File: src/rtl/morse_key_timer.sv
// Key front end for the Morse decoder: synchronise and debounce the raw key, time each press as
// dot or dash, and close the letter after an inter-letter silence.
module morse_key_timer #(
  parameter int unsigned DEBOUNCE_CYCLES   = 1000,
  parameter int unsigned DOT_MAX_CYCLES    = 3000,
  parameter int unsigned LETTER_GAP_CYCLES = 6000,
  parameter int unsigned CNT_W             = 24,
  parameter int unsigned MAX_SYMBOLS       = 5
) (
  input  logic       clk,
  input  logic       rst,
  input  logic       key_in,
  output logic       key_level,
  output logic       sym_valid,
  output logic       sym_bit,
  output logic [2:0] sym_count,
  output logic       letter_done,
  output logic       letter_err,
  output logic       busy
);

  typedef enum logic [1:0] {IDLE, PRESS, GAP} state_t;

  localparam logic [CNT_W-1:0] DEB_LAST = CNT_W'(DEBOUNCE_CYCLES - 1);
  localparam logic [CNT_W-1:0] DOT_MAX  = CNT_W'(DOT_MAX_CYCLES);
  localparam logic [CNT_W-1:0] GAP_LAST = CNT_W'(LETTER_GAP_CYCLES - 1);
  localparam logic [2:0]       MAX_SYM  = 3'(MAX_SYMBOLS);

  function automatic logic [CNT_W-1:0] sat_inc(input logic [CNT_W-1:0] v);
    return (&v) ? v : v + 1'b1;
  endfunction

  logic             sync1_q, sync2_q;
  logic             level_q, level_prev_q;
  logic [CNT_W-1:0] deb_cnt_q;
  logic             rise, fall, expire;

  state_t           state_q, state_d;
  logic [CNT_W-1:0] dur_q, dur_d, gap_q, gap_d;
  logic [2:0]       cnt_q, cnt_d;
  logic             ovf_q, ovf_d, bit_q, bit_d, vld_q, vld_d;

  // Level only flips after DEBOUNCE_CYCLES consecutive cycles of disagreement.
  always_ff @(posedge clk) begin
    if (rst) begin
      sync1_q      <= 1'b0;
      sync2_q      <= 1'b0;
      level_q      <= 1'b0;
      level_prev_q <= 1'b0;
      deb_cnt_q    <= '0;
    end else begin
      sync1_q      <= key_in;
      sync2_q      <= sync1_q;
      level_prev_q <= level_q;
      if (sync2_q == level_q) begin
        deb_cnt_q <= '0;
      end else if (deb_cnt_q == DEB_LAST) begin
        level_q   <= ~level_q;
        deb_cnt_q <= '0;
      end else begin
        deb_cnt_q <= sat_inc(deb_cnt_q);
      end
    end
  end

  assign rise   = level_q & ~level_prev_q;
  assign fall   = ~level_q & level_prev_q;
  assign expire = (state_q == GAP) && (gap_q == GAP_LAST);

  always_ff @(posedge clk) begin
    if (rst) begin
      state_q <= IDLE;
      dur_q   <= '0;
      gap_q   <= '0;
      cnt_q   <= '0;
      ovf_q   <= 1'b0;
      bit_q   <= 1'b0;
      vld_q   <= 1'b0;
    end else begin
      state_q <= state_d;
      dur_q   <= dur_d;
      gap_q   <= gap_d;
      cnt_q   <= cnt_d;
      ovf_q   <= ovf_d;
      bit_q   <= bit_d;
      vld_q   <= vld_d;
    end
  end

  // A rise on the expiry cycle wins the state but the letter still closes.
  always_comb begin
    state_d = state_q;
    case (state_q)
      IDLE:    if (rise) state_d = PRESS;
      PRESS:   if (fall) state_d = GAP;
      GAP: begin
        if (rise)        state_d = PRESS;
        else if (expire) state_d = IDLE;
      end
      default: state_d = IDLE;
    endcase
  end

  always_comb begin
    dur_d = dur_q;
    gap_d = gap_q;
    cnt_d = cnt_q;
    ovf_d = ovf_q;
    bit_d = bit_q;
    vld_d = 1'b0;
    case (state_q)
      IDLE: begin
        if (rise) begin
          dur_d = CNT_W'(1);
          gap_d = '0;
        end
      end
      PRESS: begin
        if (fall) begin
          gap_d = '0;
          if (cnt_q < MAX_SYM) begin
            vld_d = 1'b1;
            bit_d = (dur_q > DOT_MAX);
            cnt_d = cnt_q + 3'd1;
          end else begin
            ovf_d = 1'b1;
          end
        end else begin
          dur_d = sat_inc(dur_q);
        end
      end
      GAP: begin
        gap_d = sat_inc(gap_q);
        if (expire) begin
          gap_d = '0;
          cnt_d = '0;
          ovf_d = 1'b0;
          bit_d = 1'b0;
        end
        if (rise) dur_d = CNT_W'(1);
      end
      default: ;
    endcase
  end

  always_comb begin
    key_level   = level_q;
    sym_valid   = vld_q;
    sym_bit     = bit_q;
    sym_count   = cnt_q;
    letter_done = expire;
    letter_err  = expire & ovf_q;
    busy        = (state_q != IDLE);
  end

endmodule

File: config.mk
export PLATFORM = ihp-sg13g2
export DESIGN_NAME = morse_key_timer
export DESIGN_NICKNAME = d
export VERILOG_FILES = /design/src/rtl/morse_key_timer.sv
export SDC_FILE = /design/constraint.sdc
export NUM_CORES = 1
export LEC_CHECK = 0
export ABC_AREA = 1
export BUFFER_PORTS_ARGS = -buffer_cell sg13g2_buf_2
export CORE_MARGIN = 24
export CORE_UTILIZATION = 50
export CTS_BUF_LIST = sg13g2_buf_4
export CTS_CLUSTER_DIAMETER = 200
export DETAILED_ROUTE_END_ITERATION = 6
export GPL_ROUTABILITY_DRIVEN = 0
export GPL_TIMING_DRIVEN = 0
export PLACE_DENSITY = 0.77
export SYNTH_ARGS = -nofsm -noshare
export SYNTH_HDL_FRONTEND = slang
export SYNTH_SLANG_ARGS = --single-unit
File: constraint.sdc
create_clock -name clk -period 1.5 [get_ports clk]
set_input_delay 0.225 -clock clk [delete_from_list [all_inputs] [get_ports clk]]
set_output_delay 0.225 -clock clk [all_outputs]
set_load 0.05 [all_outputs]
## After elaboration in Yosys (flattened, before gate mapping)

Cells that the tools add are included.

- Input port bits: 3
- Flip-flop bits (word level): 84
- Word-level logic and storage cells: 85
- Output and inout port bits: 9

- Add/sub/neg operators: 4
- Reductions and logical operators: 18
- $lt $le $gt $ge: 2
- Muxes and demuxes: 26
- Bitwise logic cells: 8
- Equal/unequal tests: 15

Operator list:

| kind | count |
|---|---|
| $mux 24 | 7 |
| $add 24x1->24 const B | 3 |
| $pmux 24 s3 | 1 |
| $reduce_and 24->1 | 3 |
| $pmux 24 s2 | 1 |
| $eq 24x10->1 const B | 1 |
| $eq 24x13->1 const B | 1 |
| $gt 24x12->1 const B | 1 |
| $reduce_and 4->1 | 4 |
| $ne 2x2->1 const B | 7 |
| $mux 3 | 3 |
| $mux 2 | 4 |
| $mux 1 | 6 |
| $ne 3x3->1 const B | 2 |
| $pmux 2 s3 | 1 |
| $pmux 3 s2 | 1 |
| $reduce_bool 2->1 | 3 |
| $reduce_or 3->1 | 2 |
| $not 1->1 | 5 |
| $pmux 1 s2 | 2 |
| $add 3x1->3 const B | 1 |
| $and 1x1->1 | 3 |
| $lt 3x3->1 const B | 1 |
| $reduce_and 3->1 | 1 |
| 9 further kinds | 9 |

## Logic depth before layout (Yosys ltp)

- Depth after elaboration: 5
- Mapped depth: 16
- Gate-level depth less buffers: 14

## Worst setup path after synthesis

No wires, ideal clock.

- Kind: register to output
- From: register gap_q[14]
- To: output letter_err
- Stages on the path, launching flop included: 8
- Buffers on the path: 0
- Path slack: -0.148 ns
- Data required time: 1.275 ns
- Arrival time: 1.423 ns
- Cells stage by stage: dfrbpq_1 inv_1 nand4_1 nor4_1 nand4_1 nor2_1 inv_1 nor2b_1

- Cells in the longest elaborated chain, start to end: 3

RTL lines:

| element | line | text |
|---|---|---|
| start: declaration | 39 | `logic [CNT_W-1:0] dur_q, dur_d, gap_q, gap_d;` |
| start signal: assignment | 82 | `gap_q <= gap_d;` |
| $eq 24x13->1 | 68 | `assign expire = (state_q == GAP) && (gap_q == GAP_LAST);` |
| $logic_and 1x1->1 | 68 |  |
| via letter_done | 17 | `output logic letter_done,` |
| $and 1x1->1 | 152 | `letter_err = expire & ovf_q;` |
| end: declaration | 18 | `output logic letter_err,` |

The timed path passes the listed nets, and every way through them passes these cells.

## Final worst setup path

- From: register dur_q[12]
- To: register dur_q[17]

- Cells in the longest elaborated chain, start to end: 4
- Elaborated cells between the ends (all ways): 7
- Classes of those cells: add/sub (1); eq/ne (1); mux (3); reduce/logical (2)

RTL lines:

| element | line | text |
|---|---|---|
| start: declaration | 39 |  |
| start signal: assignment | 81 | `dur_q <= dur_d;` |
| $add 24x1->24 | 30 | `return (&v) ? v : v + 1'b1;` |
| $mux 24 | 30 |  |
| $mux 24 | 119 | `if (fall) begin` |
| $pmux 24 s2 | 111 | `case (state_q)` |

Several ways; a longest one is shown, not always the timed one. The select of a mux whose other input is x is not followed.
A chain may end at the register's enable or synchronous reset.

==> results.yml <==
outcome:
  status: "finished with violations"
  violations: "max-fanout violations, negative setup slack"
floorplanning:
  start_util: 0.521
  pin_count: 12
  tap_cells: 0
  die_area_sq_um: 32900
  core_sq_um: 17100
  die_w_microns: 181
  rows: 34
  fp.dieH_microns: 181
cells_and_area:
  final_cell_mix: "buf_1, inv_1, tiehi"
  syn_to_final_growth_pct: 39.2
  fin_util: 0.725
  drive_gt1_frac: 0.285
  antennaDiodeCount: 0
  num-fill-cells: 740
  finalInstanceArea_sq_um: 12400
  final_common_cell: "buf_1"
  final_nets: 935
setup_path:
  crit_type: "register to register"
  critPathRequiredTime_ns: 1.66
  crit_path_cell_trace: "inv_1 > nor3_1 > nand4_1 > nor3_2 > buf_1 > buf_1 > buf_1 > buf_1 > buf_1 > buf_1 > buf_1 > nand2_1 > a21oi_1 > nor2b_1 > nand3_1 > a21oi_2"
  cp_common_cell: "buf_1"
  cp.arrival_ns: 2.10
  start_kind: "register"
  end_kind: "register"
  cp_slowest_stage_delay_ns: 0.21
  cp_slowest_cell: "dfrbpq_1"
  path_max_fanout: 4
drt:
  post_drt_wl_per_cell_microns: 22.0
  vias: 5479
  drc_errors: 0
  drt_iter0_drc: 361
  totalWireLength_mm: 20.8
  drtPass1Iterations: 5
  vias_per_cell: 5.80
  drtAntennaViolNets: 0
sta:
  skew_ns: 0.00969
  setup_ws_ns: -0.439
  worst_pin_slew_ns: 0.333
  tns_ns: -21.54
  rsz0062_at_grt: "true"
  setup_violations: 74
  slew_violations: 0
  slew_headroom: 0.867
  period_share: 1.29
  drv_fanout: 1
  period_minus_slack_ns: 1.94
  fmax_mhz: 516
  hold_viol: 0
yosys:
  avgSynthCellArea_sq_um: 13.4
  synth_compound_area_frac: 0.0940
  synth_cell_types: 27
  syn_inst: 665
  synth_xor_area_frac: 0.0147
  synth_area_sq_um: 8900
  ys_seq_area_frac: 0.462
  synth.ff_latch_count: 84
  synth_comb_area_leader: "simple AND/OR/NAND/NOR gates"
  ys_warn_count: 1
  muxShareOfSynthArea: 0
  synthSimpleGateAreaFrac: 0.343
global_routing:
  grt_pass1_wl_mm: 31.8
  grt_antenna_before_repair: 0
  grt_pass1_vias: 5144
  grt_overflow_total: 0
  grt_max_degree: 17
  track_usage: 0.0812
pwr:
  powerDensity_nw_per_um2: 332
  p_int_uw: 3480
  clockPowerShare: 0.247
  swShare: 0.155
  power_frac_comb: 0.019
  peakVddDrop_uv: 20200
  seqPwrFrac: 0.734
  switchingPower_uw: 637
  p_leak_uw: 0.373
run:
  maxCapViolCount: 0
clock_tree:
  root_buffer: "buf_4"
  cts_tree: "built"
  clkTransAtPathRegs_ns: 0.05
  clk_path_buf_depth: 2
  clkLatencyLatePin_ns: 0.29
  clock_sinks: 84
  cts_inserted_buffers: 17
  cts_htree_levels: 4
place:
  dpl_cell_area_sq_um: 9880
  dp_hpwl_mm: 12.1
  io_buffers: 10
min_path:
  hold_class: "input port to register"
-- logic make-up after synthesis --
kind of cell,after synthesis
xor gates and xnor gates,9
buffers and inverters,116
AOI/OAI and AO/OA,92
and+or+nand+nor,363
DFF,84
other,1
-- power by group through the flow --
stage	logic (uW)	clock network, uW	registers [uW]
after floorplan	45.8	0	3060
after global placement	55.3	0	3060
after detailed placement	60.8	0	3060
after CTS	65.7	1020	3020
after global routing	86.2	1130	3020
final	76.4	1020	3020
-- cells in the mapped netlist --
| cell type | instances | area, sq um |
|---|---|---|
| a21oi_1 | 73 | 662 |
| a22oi_1 | 1 | 10.8 |
| and2_1 | 3 | 27.2 |
| and3_1 | 1 | 12.7 |
| buf_1 | 16 | 116 |
| buf_2 | 4 | 36.3 |
| buf_4 | 3 | 43.5 |
| buf_8 | 3 | 70.8 |
| dfrbpq_1 | 84 | 4120 |
| inv_1 | 89 | 484 |
| inv_2 | 1 | 7.26 |
| nand2_1 | 124 | 900 |
| nand2_2 | 6 | 65.3 |
| nand2b_1 | 17 | 154 |
| nand3_1 | 62 | 562 |
| nand4_1 | 16 | 174 |
| nor2_1 | 76 | 552 |
| nor2_2 | 11 | 120 |
| nor2b_1 | 14 | 127 |
| nor3_1 | 17 | 154 |
| nor3_2 | 4 | 65.3 |
| nor4_1 | 10 | 109 |
| nor4_2 | 1 | 21.8 |
| o21ai_1 | 18 | 163 |
| or2_1 | 1 | 9.07 |
| tiehi | 1 | 7.26 |
| xnor2_1 | 9 | 131 |
-- through the flow --
| stage | std cells | setup slack [ns] | hold WS, ns | total power, uW |
|---|---|---|---|---|
| 2_1_floorplan | 748 | -0.0863 | 0.246 | 3110 |
| 4_1_cts | 918 | -0.407 | 0.0724 | 4110 |
| 6_report | 945 | -0.439 | 0.0875 | 4120 |
| 5_1_grt | 945 | -0.584 | 0.0579 | 4230 |
| 3_5_place_dp | 777 | -0.634 | 0.248 | 3130 |
| 3_3_place_gp | 758 | -0.353 | 0.248 | 3120 |
-- state kept, by name (all words and copies together), names as in the netlist --
name,cells
deb_cnt_q,24
dur_q,24
gap_q,24
sym_count,3
state_q,2
key_level,1
level_prev_q,1
ovf_q,1
sym_bit,1
sym_valid,1
sync1_q,1
sync2_q,1
-- worst paths after layout --
kind / slack [ns] / end / depth (start not counted) / start
max reg2reg: -0.44 / dur_q[17] / 16 / dur_q[12]
max: -0.44 / dur_q[17] / 16 / dur_q[12]
min reg2reg: 0.26 / sync2_q / 1 / sync1_q
min: 0.09 / sync1_q / 2 / key_in
-- critical path, delay by kind of cell (launching register included) --
kind | cells | cell delay, ns
AOI/OAI and AO/OA | 2 | 0.19
buffers and inverters | 8 | 0.60
DFF | 1 | 0.21
and+or+nand+nor | 6 | 0.82
-- layout make-up --
class	count	area [sq um]	share of cell area
clock buffers	17	247	0.0199
multi-input cells	464	4660	0.376
plain buffers	25	308	0.0249
tie cells	84	610	0.0492
repair buffers	166	1800	0.145
inverters	90	532	0.0429
flip-flops and latches	84	4150	0.335
clock inverters	15	81.6	0.00659
-- metal layers --
metal / track usage / routed length, microns / up-vias
Metal1: - / - / 2686
Metal2: 0.217 / 10800 / 2465
Metal3: 0.114 / 8070 / 320
Metal4: 0.00647 / 1820 / 8
Metal5: 0 / 26 / -
-- what timing repair did --
item                       in CTS  in global routing
gates resized for setup       130                 89
setup endpoints to repair      78                 80
hold buffers                    0                  0
setup buffers                 118                 49
pin swaps                      42                 50
Note: power is estimated with default switching activity, not from simulation.
